$ cat src/rtl/pong_game_ctl.sv
// Pong frame-rate game controller: serve/play/score/game-over sequencing.
// Ball motion, wall bounces and paddle hits are evaluated once per frame_tick.
module pong_game_ctl #(
    parameter int SCREEN_W    = 1024,
    parameter int SCREEN_H    = 768,
    parameter int PAD_HALF    = 100,
    parameter int PAD_W       = 10,
    parameter int BALL_HALF   = 5,
    parameter int BALL_SPEED  = 4,
    parameter int SERVE_DELAY = 60,
    parameter int WIN_SCORE   = 9
) (
    input  logic        pclk,
    input  logic        rst,
    input  logic        frame_tick,
    input  logic        start,
    input  logic [10:0] left_palette_pos,
    input  logic [10:0] right_palette_pos,
    output logic [10:0] ball_xpos,
    output logic [10:0] ball_ypos,
    output logic [7:0]  score,
    output logic        game_over
);

    localparam int CW = $clog2(SERVE_DELAY + 1);

    localparam logic [11:0] C_X    = 12'(SCREEN_W / 2);
    localparam logic [11:0] C_Y    = 12'(SCREEN_H / 2);
    localparam logic [11:0] SPD    = 12'(BALL_SPEED);
    localparam logic [11:0] L_EDGE = 12'(PAD_W + BALL_HALF);
    localparam logic [11:0] R_EDGE = 12'(SCREEN_W - PAD_W - BALL_HALF);
    localparam logic [11:0] Y_BOT  = 12'(SCREEN_H - 1 - BALL_HALF);
    localparam logic [11:0] Y_TOP  = 12'(BALL_HALF);
    localparam logic [11:0] HIT_R  = 12'(PAD_HALF + BALL_HALF);
    localparam logic [CW-1:0] CNT_LD = CW'(SERVE_DELAY);
    localparam logic [3:0]  WIN    = 4'(WIN_SCORE);

    typedef enum logic [2:0] {
        S_IDLE,
        S_SERVE,
        S_PLAY,
        S_SCORED,
        S_OVER
    } state_t;

    state_t        r_state, w_state_nxt;
    logic [11:0]   r_x, r_y, w_x_nxt, w_y_nxt;
    logic          r_dx, r_dy, w_dx_nxt, w_dy_nxt;
    logic [CW-1:0] r_cnt, w_cnt_nxt;
    logic [3:0]    r_sl, r_sr, w_sl_nxt, w_sr_nxt;
    logic          r_lsc, w_lsc_nxt;
    logic          r_go, w_go_nxt;

    logic [10:0]        w_pad;
    logic signed [11:0] w_diff;
    logic [11:0]        w_adiff;
    logic               w_hit, w_edge, w_bot, w_top;
    logic [3:0]         w_old, w_nib;

    // dir_x=1 means moving right, so the paddle being approached is the right one
    assign w_pad   = r_dx ? right_palette_pos : left_palette_pos;
    assign w_diff  = $signed(r_y) - $signed({1'b0, w_pad});
    assign w_adiff = w_diff[11] ? $unsigned(-w_diff) : $unsigned(w_diff);
    assign w_hit   = w_adiff < HIT_R;
    assign w_edge  = r_dx ? (r_x + SPD >= R_EDGE) : (r_x - SPD <= L_EDGE);
    assign w_bot   = r_dy && (r_y + SPD >= Y_BOT);
    assign w_top   = !r_dy && (r_y < Y_TOP + SPD);
    assign w_old   = r_lsc ? r_sl : r_sr;
    assign w_nib   = (w_old == 4'd9) ? 4'd9 : w_old + 4'd1;

    always_comb begin
        w_state_nxt = r_state;
        w_x_nxt     = r_x;
        w_y_nxt     = r_y;
        w_dx_nxt    = r_dx;
        w_dy_nxt    = r_dy;
        w_cnt_nxt   = r_cnt;
        w_sl_nxt    = r_sl;
        w_sr_nxt    = r_sr;
        w_lsc_nxt   = r_lsc;
        w_go_nxt    = r_go;
        unique case (r_state)
            S_IDLE: begin
                if (start) begin
                    w_state_nxt = S_SERVE;
                    w_cnt_nxt   = CNT_LD;
                end
            end
            S_SERVE: begin
                if (frame_tick) begin
                    if (r_cnt != '0) w_cnt_nxt = r_cnt - 1'b1;
                    else             w_state_nxt = S_PLAY;
                end
            end
            S_PLAY: begin
                if (frame_tick) begin
                    if (w_edge && !w_hit) begin
                        w_state_nxt = S_SCORED;
                        w_lsc_nxt   = r_dx;
                        w_x_nxt     = C_X;
                        w_y_nxt     = C_Y;
                    end else begin
                        if (w_edge) begin
                            w_x_nxt  = r_dx ? R_EDGE : L_EDGE;
                            w_dx_nxt = !r_dx;
                        end else begin
                            w_x_nxt  = r_dx ? r_x + SPD : r_x - SPD;
                        end
                        if (w_bot) begin
                            w_y_nxt  = Y_BOT;
                            w_dy_nxt = 1'b0;
                        end else if (w_top) begin
                            w_y_nxt  = Y_TOP;
                            w_dy_nxt = 1'b1;
                        end else begin
                            w_y_nxt  = r_dy ? r_y + SPD : r_y - SPD;
                        end
                    end
                end
            end
            S_SCORED: begin
                if (r_lsc) w_sl_nxt = w_nib;
                else       w_sr_nxt = w_nib;
                w_x_nxt = C_X;
                w_y_nxt = C_Y;
                if (w_nib == WIN) begin
                    w_state_nxt = S_OVER;
                    w_go_nxt    = 1'b1;
                end else begin
                    // serve heads toward the player who just conceded
                    w_dx_nxt    = r_lsc;
                    w_cnt_nxt   = CNT_LD;
                    w_state_nxt = S_SERVE;
                end
            end
            S_OVER: begin
                if (start) begin
                    w_sl_nxt    = 4'd0;
                    w_sr_nxt    = 4'd0;
                    w_go_nxt    = 1'b0;
                    w_cnt_nxt   = CNT_LD;
                    w_state_nxt = S_SERVE;
                end
            end
            default: w_state_nxt = S_IDLE;
        endcase
    end

    always_ff @(posedge pclk) begin
        if (rst) begin
            r_state <= S_IDLE;
            r_x     <= C_X;
            r_y     <= C_Y;
            r_dx    <= 1'b1;
            r_dy    <= 1'b1;
            r_cnt   <= '0;
            r_sl    <= 4'd0;
            r_sr    <= 4'd0;
            r_lsc   <= 1'b0;
            r_go    <= 1'b0;
        end else begin
            r_state <= w_state_nxt;
            r_x     <= w_x_nxt;
            r_y     <= w_y_nxt;
            r_dx    <= w_dx_nxt;
            r_dy    <= w_dy_nxt;
            r_cnt   <= w_cnt_nxt;
            r_sl    <= w_sl_nxt;
            r_sr    <= w_sr_nxt;
            r_lsc   <= w_lsc_nxt;
            r_go    <= w_go_nxt;
        end
    end

    assign ball_xpos = r_x[10:0];
    assign ball_ypos = r_y[10:0];
    assign score     = {r_sl, r_sr};
    assign game_over = r_go;

endmodule

$ cat config.mk
export PLATFORM = ihp-sg13g2
export DESIGN_NAME = pong_game_ctl
export DESIGN_NICKNAME = d
export VERILOG_FILES = /design/src/rtl/pong_game_ctl.sv
export SDC_FILE = /design/constraint.sdc
export NUM_CORES = 1
export LEC_CHECK = 0
export BUFFER_PORTS_ARGS = -buffer_cell sg13g2_buf_4
export CORE_UTILIZATION = 30
export CTS_CLUSTER_SIZE = 5
export DETAILED_ROUTE_END_ITERATION = 16
export GPL_ROUTABILITY_DRIVEN = 1
export PLACE_DENSITY = 0.58
export RECOVER_POWER = 25
export SYNTH_ARGS = -nofsm -noshare
export SYNTH_HDL_FRONTEND = slang
export SYNTH_SLANG_ARGS = --single-unit
$ cat constraint.sdc
create_clock -name pclk -period 7 [get_ports pclk]
set_clock_uncertainty 0.1 [all_clocks]
set_input_delay 0.35 -clock pclk [delete_from_list [all_inputs] [get_ports pclk]]
set_output_delay 0.35 -clock pclk [all_outputs]
set_load 0.05 [all_outputs]
# Word-level counts from Yosys, hierarchy flattened
# Index checks and enable logic that the tools add are counted.
word_totals:
  reg_bits: 45
  latchBits: 0
  ram_bits: 0
  romBits: 0
  elab_cells: 109
  n_memories: 0
op_classes:
  add_sub_neg: 8
  n_mul: 0
  n_div: 0
  n_lt_le_gt_ge: 5
  eq_ne: 19
  shift: 0
  mux: 44
  bitwise: 1
  reduce_logical: 22
ops:
  columns: ["operator", "count"]
  rows:
  - ["two-way mux 12 bit", 10]
  - ["one-hot mux 12 bit (2 select lines)", 2]
  - ["adder 12 x 3 -> 12 bit (second input constant)", 2]
  - [">= comparator 12 x 10 -> 1 bit (second input constant)", 2]
  - ["two-way mux 6 bit", 4]
  - ["!= test 2 bit (second input constant)", 12]
  - ["subtractor 12 x 3 -> 12 bit (second input constant)", 2]
  - ["two-way mux 4 bit", 5]
  - ["two-way mux 3 bit", 6]
  - ["one-hot mux 6 bit (3 select lines)", 1]
  - ["one-hot mux 4 bit (2 select lines)", 2]
  - ["AND reduction 5 bit", 3]
  - ["less-or-equal comparator 12 x 4 -> 1 bit (second input constant)", 1]
  - ["less-than comparator 12 x 4 -> 1 bit (second input constant)", 1]
  - ["less-than comparator 12 x 7 -> 1 bit (second input constant)", 1]
  - ["negator 12 bit", 1]
  - ["one-hot mux 3 bit (4 select lines)", 1]
  - ["AND reduction 3 bit", 4]
  - ["subtractor 12 bit", 1]
  - ["two-way mux 11 bit", 1]
  - ["two-way mux 10 bit", 1]
  - ["two-way mux 1 bit", 9]
  - ["equality test 4 bit (second input constant)", 2]
  - ["equality test 3 x 2 -> 1 bit (second input constant)", 2]
  - ["other kinds (16)", 23]

# Logic depth before layout (Yosys ltp)
# Gate-level depths: netlist (run 1).
depth:
  depth_word: 10
  mapped_depth: 18
  ltp_nobuf: 12

# Worst setup path before layout (run 1)
# No wires, ideal clock.
synth_timing:
  path_kind: "reg-to-reg"
  from: "reg r_dx"
  to: "reg r_y[11]"
  setup_time_ps: 126
  arrival_ps: 2239
  t_required_ps: 6774
  path_slack_ps: 4535
  stages_incl_launch_ff: 17
  path_buffers: 4
  synth_period_minus_slack_ps: 2465
  cell_sequence: "dfrbpq_1 > buf_16 > mux2_2 > a22oi_1 > a21oi_1 > or3_1 > buf_8 > and4_1 > nor4_1 > and4_1 > a221oi_1 > a221oi_1 > a21o_1 > buf_8 > buf_16 > nand4_1 > a21oi_1"
synth_via:
  elab_chain_cells: 10
  word_cells_on_any_way: 11
synth_lines:
  columns: ["element", "line_no", "text"]
  rows:
  - ["from (decl)", "48", "logic r_dx, r_dy, w_dx_nxt, w_dy_nxt;"]
  - ["from (signal assigned)", "165", "r_dx <= w_dx_nxt;"]
  - ["two-way mux 11 bit", "61", "assign w_pad = r_dx ? right_palette_pos : left_palette_pos;"]
  - ["subtractor 12 bit", "62", "assign w_diff = $signed(r_y) - $signed({1'b0, w_pad});"]
  - ["negator 12 bit", "63", "assign w_adiff = w_diff[11] ? $unsigned(-w_diff) : $unsigned(w_diff);"]
  - ["two-way mux 12 bit", "63", null]
  - ["less-than comparator 12 x 7 -> 1 bit", "64", "assign w_hit = w_adiff < HIT_R;"]
  - ["zero test 1 bit", "97", "if (w_edge && !w_hit) begin"]
  - ["logical AND 1 bit *", "97", null]
  - ["two-way mux 12 bit *", "97", null]
  - ["two-way mux 12 bit *", "96", "if (frame_tick) begin"]
  - ["one-hot mux 12 bit (2 select lines) *", "82", "unique case (r_state)"]
  - ["to (signal assigned)", "164", "r_y <= w_y_nxt;"]
  - ["to (decl)", "47", "logic [11:0] r_x, r_y, w_x_nxt, w_y_nxt;"]
# Mark *: on every way between the ends. The rest lies on a longest branch, timed or not. The select of a mux whose other input is x is not followed.
# A chain may end at the register's enable or synchronous reset.

# Worst setup path in the final report (run 1)
layout_timing:
  from: "reg r_dx"
  to: "reg r_y[2]"
# The elaborated chain is that of the path after synthesis.

==> results of run 1 <==
[critical path, delay by kind of cell, from the launching register on]
family | cells | cell delay [ns]
simple gates | 7 | 1.09
compound gates | 4 | 0.96
buf+inv | 3 | 0.60
flops | 1 | 0.23
mux | 1 | 0.18
[routing by layer]
metal	global-route usage	vias up
Metal5	0	-
Metal4	0	3
Metal3	0.0904	104
Metal2	0.155	2013
Metal1	-	2292
[logic make-up after synthesis]
logic type,synth area share
and+or+nand+nor,0.346
AOI/OAI and AO/OA,0.195
buffers and inverters,0.103
DFF,0.284
xor gates and xnor gates,0.0374
muxes,0.0334
other,0.000934
[area by class of cell]
class | instances | area (sq um)
fillers | 1754 | 16900
repair buffers | 87 | 900
tie cells | 45 | 327
flip-flops and latches | 45 | 2200
clock buffers | 9 | 212
multi-input cells | 485 | 4750
clock inverters | 3 | 16.3
inverters | 22 | 120
[where the power goes]
group / switching (mW) / internal, mW
registers: 0.0146 / 0.377
logic: 0.139 / 0.0868
clock network: 0.0714 / 0.0958
total: 0.225 / 0.560
[layout by cell type (no fill, tap or decap), types with 17 or more instances in the layout]
cell type and count:
nor2_1 60, tiehi 45, a21oi_1 67, nor3_1 32, dfrbpq_1 45, nand2b_1 22, and2_1 24, buf_1 50
buf_4 37, a22oi_1 17, nand3_1 27, o21ai_1 43, inv_1 25, nand2_1 57
[through the flow]
step	hold WS, ns	setup WS (ns)	util	cell area, sq um	total power [mW]
floorplan	0.176	4.54	-	8090	0.575
CTS	0.214	3.73	0.341	8670	0.791
finish	0.204	3.72	0.335	8530	0.785
detailed placement	0.201	3.75	0.332	8440	0.620
global placement	0.201	3.93	0.332	8440	0.615
global route	0.222	3.44	0.335	8530	0.830
[registers in the layout, summed over array words and instances (netlist names)]
signal,flops
r_x,12
r_y,12
r_cnt,6
r_sl,4
r_sr,4
r_state,3
game_over,1
r_dx,1
r_dy,1
r_lsc,1
[worst max-delay path by stage]
stage	cells after the start	start	end	slack (ns)
floorplan	16	r_dx	r_y[11]	4.54
global placement	14	r_dx	r_y[2]	3.93
detailed placement	15	r_dx	r_y[2]	3.75
CTS	15	r_dx	r_y[2]	3.73
global route	15	r_dx	r_y[2]	3.44
finish	15	r_dx	r_y[2]	3.72
==> flow_metrics.env, run 1 <==
export IMPL_critical_path_reg2reg_startpoint="r_dx"
export IMPL_syn_area_sq_um=7770
export IMPL_top_layer_used="Metal5"
export IMPL_clkLatencyLatePin_ns=0.18
export IMPL_initial_drt_markers=318
export IMPL_root_buffer="buf_8"
export IMPL_tapcell_inserted=0
export IMPL_vias=4412
export IMPL_regToRegSetupSlack_ns=3.72
export IMPL_io_pins=57
export IMPL_cts_tree="built"
export IMPL_drive_above_1_share=0.0718
export IMPL_floorplan_die_area_sq_um=38400
export IMPL_cp_max_delay_cell="a221oi_1"
export IMPL_port_buffers=56
export IMPL_first_pass_iters=4
export IMPL_fmax_mhz=305
export IMPL_metal3_length_um=7380
export IMPL_grt_total_usage=0.0596
export IMPL_drv_slew=0
export IMPL_place_detailed_instances=684
export IMPL_grt_pass1_wl_um=27300
export IMPL_worst_path_max_fanout=8
export IMPL_cts_sinks=45
export IMPL_cts_setup_buffers=0
export IMPL_worst_setup_hold_path_clk_slew_ns=0.03
export IMPL_max_slew_worst_pin_slew_ns=0.446
export IMPL_outcome="finished clean"
export IMPL_count_of_non_filler_cells_in_the_finished_layout=696
export IMPL_postSynthCellCount=623
export IMPL_final_min_clock_period_ns=3.28
export IMPL_cts_buffers=9
export IMPL_grt_max_degree=9
export IMPL_worst_r2r_path_depth=15
export IMPL_number_of_antenna_violations_at_the_first_check_in_global_routing=0
export IMPL_yosys_warnings=1
export IMPL_antennaDiodeCount=0
export IMPL_area_growth_synth_to_final_pct=9.86
export IMPL_worstHoldPathType="register to register"
export IMPL_wl_per_cell_um=24.4
export IMPL_floorplan_core_area_sq_um=25500
export IMPL_critical_path_startpoint_type="register"
export IMPL_cap_viol_max_count=0
export IMPL_synthTopCellsByArea="dfrbpq_1, a21oi_1, nor2_1, buf_1, nand2_1"
export IMPL_antenna_viol_nets_final=0
export IMPL_worst_hold_path_endpoint="game_over"
export IMPL_hold_depth=2
export IMPL_grt_setup_unrepaired="false"
export IMPL_pins_over_their_fanout_limit=0
export IMPL_cts_buffer_depth=2
export IMPL_grt_overflow_total=0
export IMPL_gpl_final_weighted_congestion=0.491
export IMPL_power_leakage_nw=1080
export IMPL_first_global_vias=4324
export IMPL_synth_sequential_area_ratio=0.284
export IMPL_finalHoldViolations=0
export IMPL_total_wire_length_um=17000
export IMPL_path_class="register to register"
export IMPL_post_synth_num_cell_types=33
export IMPL_post_cts_hold_buffer_count=0
export IMPL_final_nets=721
export IMPL_drt_drc_violations_left=0
export IMPL_route_detailed_vias_per_inst=6.34
export IMPL_ir_worst_vdd_mv=3.41
export IMPL_vertical_die_dimension_um=196
export IMPL_metal4RoutedLength_um=710
export IMPL_finalCritPeriodShare=0.469
export IMPL_crit_path_max_incr_delay_ns=0.31
export IMPL_avgSynthCellArea_sq_um=12.5
export IMPL_seq_cells_post_synth=45
export IMPL_row_count=42
export IMPL_worstPathRequired_ns=6.94
export IMPL_die_w_um=196
export IMPL_cpMostUsedCell="buf_1"
export IMPL_worstReg2RegEnd="r_y[2]"
export IMPL_postSynth_topFlopCell="dfrbpq_1"
export IMPL_routedLengthmetal2_um=8840
export IMPL_maxSlewHeadroom=0.822
export IMPL_power_density_nw_per_um2=92.0
export IMPL_synthDominantCellAreaShare=0.284
export IMPL_yosys_area_top_type="dfrbpq_1"
export IMPL_post_dp_hpwl_um=13700
export IMPL_cts_htree_levels=3
export IMPL_post_cts_resized_instances=0
export IMPL_ys_top_cells_by_count="a21oi_1, nor2_1, buf_1, nand2_1, dfrbpq_1"
export IMPL_timing_critical_path_cells="buf_1 > buf_1 > mux2_1 > nor2_1 > nor3_1 > and2_1 > nand4_1 > a221oi_1 > nor2_1 > or3_1 > a221oi_1 > a21o_1 > buf_1 > nand4_1 > a21oi_1"
export IMPL_total_negative_setup_slacks_ns=0
export IMPL_critPathArrivalTime_ns=3.22
export IMPL_hold_start="game_over"
export IMPL_most_numerous_cell_in_the_yosys_netlist="a21oi_1"
export IMPL_setup_violations_final=0
export IMPL_initial_utilization=0.305
export IMPL_worst_setup_path_end_kind="register"
No activity file was read; power rests on OpenSTA's default activity.
==> run 2: changes to the inputs <==
- PLACE_DENSITY: 0.58 -> 0.6
- clock period: 7 -> 2.9 ns (I/O delays scaled with it)
==> run 2 against run 1 <==
  * Sequential power up 140%
  * Final area grew 1.8%
  * Largest power group unchanged
  * Global-route usage down 0.22 points
  * Critical path type unchanged
  * Power is 140% higher
  * Worst setup slack worse by 3.5 ns
==> flow_metrics.env, run 2 (synthesis gave the netlist of run 1 again) <==
export IMPL_antenna_viol_nets_final=0
export IMPL_share_clk_of_total_power=0.208
export IMPL_ir_worst_vdd_mv=3.93
export IMPL_path_class="register to register"
export IMPL_area_growth_synth_to_final_pct=11.9
export IMPL_first_global_vias=4378
export IMPL_layout_commonest_cell="a21oi_1"
export IMPL_grt_use_metal4=0.000927
export IMPL_drv_slew=0
export IMPL_use_metal2=0.142
export IMPL_pre_cts_slack_ns=0.0800
export IMPL_post_cts_hold_buffer_count=0
export IMPL_antennaDiodeCount=0
export IMPL_power_leakage_nw=1060
export IMPL_io_pins=57
export IMPL_clkLatencyLatePin_ns=0.18
export IMPL_placedInstanceArea_sq_um=8550
export IMPL_root_buffer="buf_8"
export IMPL_metal4RoutedLength_um=506
export IMPL_finalCritPeriodShare=0.913
export IMPL_initial_utilization=0.305
export IMPL_row_count=42
export IMPL_cp_max_delay_cell="nor4_1"
export IMPL_finalHoldViolations=0
export IMPL_setup_violations_final=0
export IMPL_comb_power_share=0.294
export IMPL_floorplan_core_area_sq_um=25500
export IMPL_die_w_um=196
export IMPL_worstHoldPathType="input port to register"
export IMPL_finish_utilization=0.341
export IMPL_grt_setup_unrepaired="false"
export IMPL_cts_htree_levels=3
export IMPL_first_pass_iters=4
export IMPL_fin_area_sq_um=8690
export IMPL_grt_total_usage=0.0574
export IMPL_drt_drc_violations_left=0
export IMPL_wl_per_cell_um=23.1
export IMPL_finalWorstSetupSlack_ns=0.251
export IMPL_grt_overflow_total=0
export IMPL_max_slew_worst_pin_slew_ns=0.330
export IMPL_post_dp_hpwl_um=13300
export IMPL_critPathArrivalTime_ns=2.59
export IMPL_critical_path_startpoint_type="register"
export IMPL_power_density_nw_per_um2=219
export IMPL_power_net_switching_mw=0.532
export IMPL_grt_pass1_wl_um=26300
export IMPL_metal3_length_um=7400
export IMPL_busiest_metal_layer_after_global_routing="Metal2"
export IMPL_initial_drt_markers=194
export IMPL_grt_max_degree=9
export IMPL_worst_setup_hold_path_clk_slew_ns=0.03
export IMPL_p_seq_frac=0.497
export IMPL_routedLengthmetal2_um=8540
export IMPL_final_fill_count=1766
export IMPL_pins_over_their_fanout_limit=0
export IMPL_switching_power_share_of_the_total=0.280
export IMPL_count_of_non_filler_cells_in_the_finished_layout=713
export IMPL_place_detailed_instances=697
export IMPL_floorplan_die_area_sq_um=38400
export IMPL_grt_util_metal3=0.0926
export IMPL_route_detailed_vias_per_inst=6.10
export IMPL_total_wire_length_um=16400
export IMPL_tapcell_inserted=0
export IMPL_vias=4348
export IMPL_regToRegSetupSlack_ns=0.25
export IMPL_cts_tree="built"
export IMPL_port_buffers=56
export IMPL_timing_critical_path_cells="buf_4 > mux2_1 > or2_1 > a21oi_1 > or3_1 > nand4_1 > nor4_1 > and4_1 > a221oi_1 > a221oi_1 > buf_2 > and2_1 > nand3b_1 > buf_1 > o21ai_1"
export IMPL_worstPathRequired_ns=2.84
export IMPL_cts_buffer_depth=2
export IMPL_final_cell_mix="a21oi_1, nor2_1, buf_1, nand2_1, tiehi"
export IMPL_maxSlewHeadroom=0.868
export IMPL_crit_path_max_incr_delay_ns=0.26
export IMPL_cts_sinks=45
export IMPL_cap_viol_max_count=0
export IMPL_vertical_die_dimension_um=196
export IMPL_number_of_antenna_violations_at_the_first_check_in_global_routing=0
export IMPL_gpl_final_weighted_congestion=0.487
export IMPL_total_power_mw=1.90
export IMPL_drive_above_1_share=0.0856
export IMPL_final_min_clock_period_ns=2.65
export IMPL_top_regs="r_x (12), r_y (12), r_cnt (6)"
export IMPL_worst_setup_path_end_kind="register"
export IMPL_total_negative_setup_slacks_ns=0
export IMPL_final_nets=738
export IMPL_finalHoldWorstSlack_ns=0.0301
export IMPL_outcome="finished clean"
export IMPL_fmax_mhz=378
export IMPL_cpMostUsedCell="a221oi_1"
export IMPL_worst_path_max_fanout=8
export IMPL_p_int_mw=1.37
export IMPL_cts_buffers=9
==> run 2: cell count changes in the layout (fill, tap and decap cells not counted), sizes merged <==
cell,before,now
buf,96,113
==> run 2: timing repair <==
item                                    4_1_cts  5_1_grt
endpoints found under the setup margin        0       23
gates resized for setup                       0        5
setup buffers                                 0        4
==> run 2: critical path: cells and delay by family, from the launching register on <==
family | cells | cell delay [ns]
flops | 1 | 0.23
simple gates | 7 | 1.07
buf+inv | 3 | 0.39
mux | 1 | 0.21
compound gates | 4 | 0.51
==> run 2: path summary, 6_finish.rpt <==
kind / cells after the start / startpoint / to
worst max-delay path: 15 / r_dx / r_x[1]
worst min-delay path: 2 / rst / r_y[3]
worst max register to register: 15 / r_dx / r_x[1]
worst min register to register: 2 / r_sr[1] / r_sr[1]
==> run 2: power by group through the flow <==
stage / Combinational [mW] / Sequential (mW) / Clock [mW]
2_1_floorplan: 0.448 / 0.939 / 0
3_3_place_gp: 0.550 / 0.953 / 0
3_5_place_dp: 0.551 / 0.954 / 0
4_1_cts: 0.553 / 0.946 / 0.409
5_1_grt: 0.628 / 0.951 / 0.432
6_report: 0.559 / 0.946 / 0.396
==> run 2: metal layers <==
metal | vias up | part of all wire
Metal2 | 1948 | 0.52
Metal4 | 0 | 0.031
Metal5 | - | 0
Metal3 | 75 | 0.45
Metal1 | 2325 | -
==> run 2: final cells by class <==
cell class                 count  area, sq um  area share
timing repair buffer         104         1050       0.120
tie                           45          327      0.0376
clock inverter                 3         16.3     0.00188
clock buffer                   9          212      0.0244
inverter                      22          122      0.0140
sequential                    45         2210       0.254
multi-input combinational    485         4760       0.548
==> run 3: changes to the inputs <==
- clock period: 2.9 -> 2.3 ns (I/O delays scaled with it)
==> run 3 against run 2 <==
  * The flow now finishes with violations (negative setup slack)
  * Largest power group unchanged
  * Die area did not move
  * Sequential power up 26%
  * Power rose by 34%
  * Maximum frequency rose by 3.2%
  * First-iteration DRC count up 56%
  * Worst setup slack got worse by 0.52 ns
==> flow_metrics.env, run 3 (synthesis gave the netlist of run 1 again) <==
export IMPL_outcome="complete, but fails checks"
export IMPL_failed_checks="negative setup slack"
export IMPL_cts_htree_levels=3
export IMPL_cap_viol_max_count=0
export IMPL_root_buffer="buf_8"
export IMPL_grt_max_degree=9
export IMPL_critical_path_startpoint_type="register"
export IMPL_worst_path_max_fanout=4
export IMPL_finalWorstSetupSlack_ns=-0.267
export IMPL_placedInstanceArea_sq_um=9260
export IMPL_post_dp_hpwl_um=14100
export IMPL_finalHoldViolations=0
export IMPL_final_cell_mix="buf_1, nor2_1, a21oi_1, nand2_1, tiehi"
export IMPL_grt_overflow_total=0
export IMPL_worstHoldPathType="input port to register"
export IMPL_ir_worst_vdd_mv=6.81
export IMPL_initial_utilization=0.305
export IMPL_routedLengthmetal2_um=9120
export IMPL_top_regs="r_x (12), r_y (12), r_cnt (6)"
export IMPL_gpl_final_weighted_congestion=0.493
export IMPL_worst_setup_path_end_kind="register"
export IMPL_floorplan_core_area_sq_um=25500
export IMPL_regToRegSetupSlack_ns=-0.27
export IMPL_grt_pass1_wl_um=28600
export IMPL_drive_above_1_share=0.113
export IMPL_worstPathRequired_ns=2.22
export IMPL_total_wire_length_um=17500
export IMPL_antennaDiodeCount=0
export IMPL_power_leakage_nw=1010
export IMPL_number_of_antenna_violations_at_the_first_check_in_global_routing=0
export IMPL_cts_sinks=45
export IMPL_total_negative_setup_slacks_ns=-5.19
export IMPL_setup_violations_final=26
export IMPL_route_detailed_vias_per_inst=5.70
export IMPL_vias=4677
export IMPL_floorplan_die_area_sq_um=38400
export IMPL_count_of_non_filler_cells_in_the_finished_layout=820
export IMPL_cts_buffers=9
export IMPL_clkLatencyLatePin_ns=0.18
export IMPL_finalCritPeriodShare=1.12
export IMPL_fmax_mhz=390
export IMPL_critPathArrivalTime_ns=2.48
export IMPL_grt_total_usage=0.0624
export IMPL_finish_utilization=0.382
export IMPL_layout_commonest_cell="buf_1"
export IMPL_final_nets=841
export IMPL_max_slew_worst_pin_slew_ns=0.323
export IMPL_first_global_vias=4701
export IMPL_first_pass_iters=4
export IMPL_die_w_um=196
export IMPL_cts_tree="built"
export IMPL_post_cts_hold_buffer_count=0
export IMPL_maxSlewHeadroom=0.871
export IMPL_total_power_mw=2.55
export IMPL_port_buffers=56
export IMPL_final_min_clock_period_ns=2.57
export IMPL_io_pins=57
export IMPL_final_fill_count=1693
export IMPL_worst_setup_hold_path_clk_slew_ns=0.03
export IMPL_vertical_die_dimension_um=196
export IMPL_fin_area_sq_um=9710
export IMPL_initial_drt_markers=303
export IMPL_metal3_length_um=7800
export IMPL_area_growth_synth_to_final_pct=25.0
export IMPL_power_density_nw_per_um2=262
export IMPL_wl_per_cell_um=21.3
export IMPL_metal4RoutedLength_um=534
export IMPL_cts_buffer_depth=2
export IMPL_grt_setup_unrepaired="true"
export IMPL_drv_slew=0
export IMPL_tapcell_inserted=0
export IMPL_pins_over_their_fanout_limit=0
export IMPL_row_count=42
export IMPL_place_detailed_instances=787
export IMPL_drt_drc_violations_left=0
export IMPL_antenna_viol_nets_final=0
export IMPL_path_class="register to register"
[run 3: cell types whose count changed in the layout (fill, tap and decap cells not counted), sizes merged]
cell and delta:
buf +107
[run 3: power breakdown]
| group | internal [mW] | switching (mW) |
|---|---|---|
| clock network | 0.311 | 0.221 |
| logic | 0.363 | 0.463 |
| registers | 1.15 | 0.0409 |
| total | 1.82 | 0.725 |
[run 3: area by class of cell]
| class | count | area (sq um) | area share |
|---|---|---|---|
| Sequential cell | 45 | 2210 | 0.227 |
| Inverter | 22 | 120 | 0.0123 |
| Tie cell | 45 | 327 | 0.0336 |
| Timing Repair Buffer | 207 | 1920 | 0.197 |
| Clock inverter | 3 | 16.3 | 0.00168 |
| Clock buffer | 13 | 241 | 0.0249 |
| Multi-Input combinational cell | 485 | 4880 | 0.503 |
[run 3: worst paths after layout]
check / cells after the start / from / end
min reg2reg: 2 / game_over / game_over
max: 15 / r_dx / r_dx
min: 3 / frame_tick / r_state[0]
max reg2reg: 15 / r_dx / r_dx
[run 3: layer usage]
| layer | share of wire | vias up | track usage |
|---|---|---|---|
| Metal1 | - | 2538 | - |
| Metal2 | 0.52 | 2051 | 0.156 |
| Metal3 | 0.45 | 88 | 0.0997 |
| Metal4 | 0.031 | 0 | 0.000579 |
| Metal5 | 0 | - | 0 |
[run 3: worst max-delay path, stage by stage (launching register included)]
cell and delay (ns):
dfrbpq_2 0.22, buf_8 0.09, mux2_2 0.19, xnor2_1 0.14, nand3_1 0.15, or3_1 0.21
buf_2 0.10, a221oi_1 0.26, buf_1 0.13, and2_1 0.08, a221oi_1 0.07, a221oi_1 0.16
buf_2 0.13, and2_1 0.08, nand3b_1 0.11, a22oi_1 0.17
[run 3: through the flow]
| stage | worst slack [ns] | hold WS (ns) |
|---|---|---|
| after floorplan | -0.0985 | 0.120 |
| after global placement | -0.290 | 0.205 |
| after detailed placement | -0.341 | 0.206 |
| after CTS | -0.281 | 0.0134 |
| after global routing | -0.475 | 0.0185 |
| final | -0.267 | 0.0263 |
[run 3: repair_timing]
item / in CTS / in global routing
setup buffers: 11 / 6
pin swaps: 25 / 14
hold endpoints to repair: 0 / 0
setup endpoints to repair: 26 / 26
resized for setup: 17 / 11
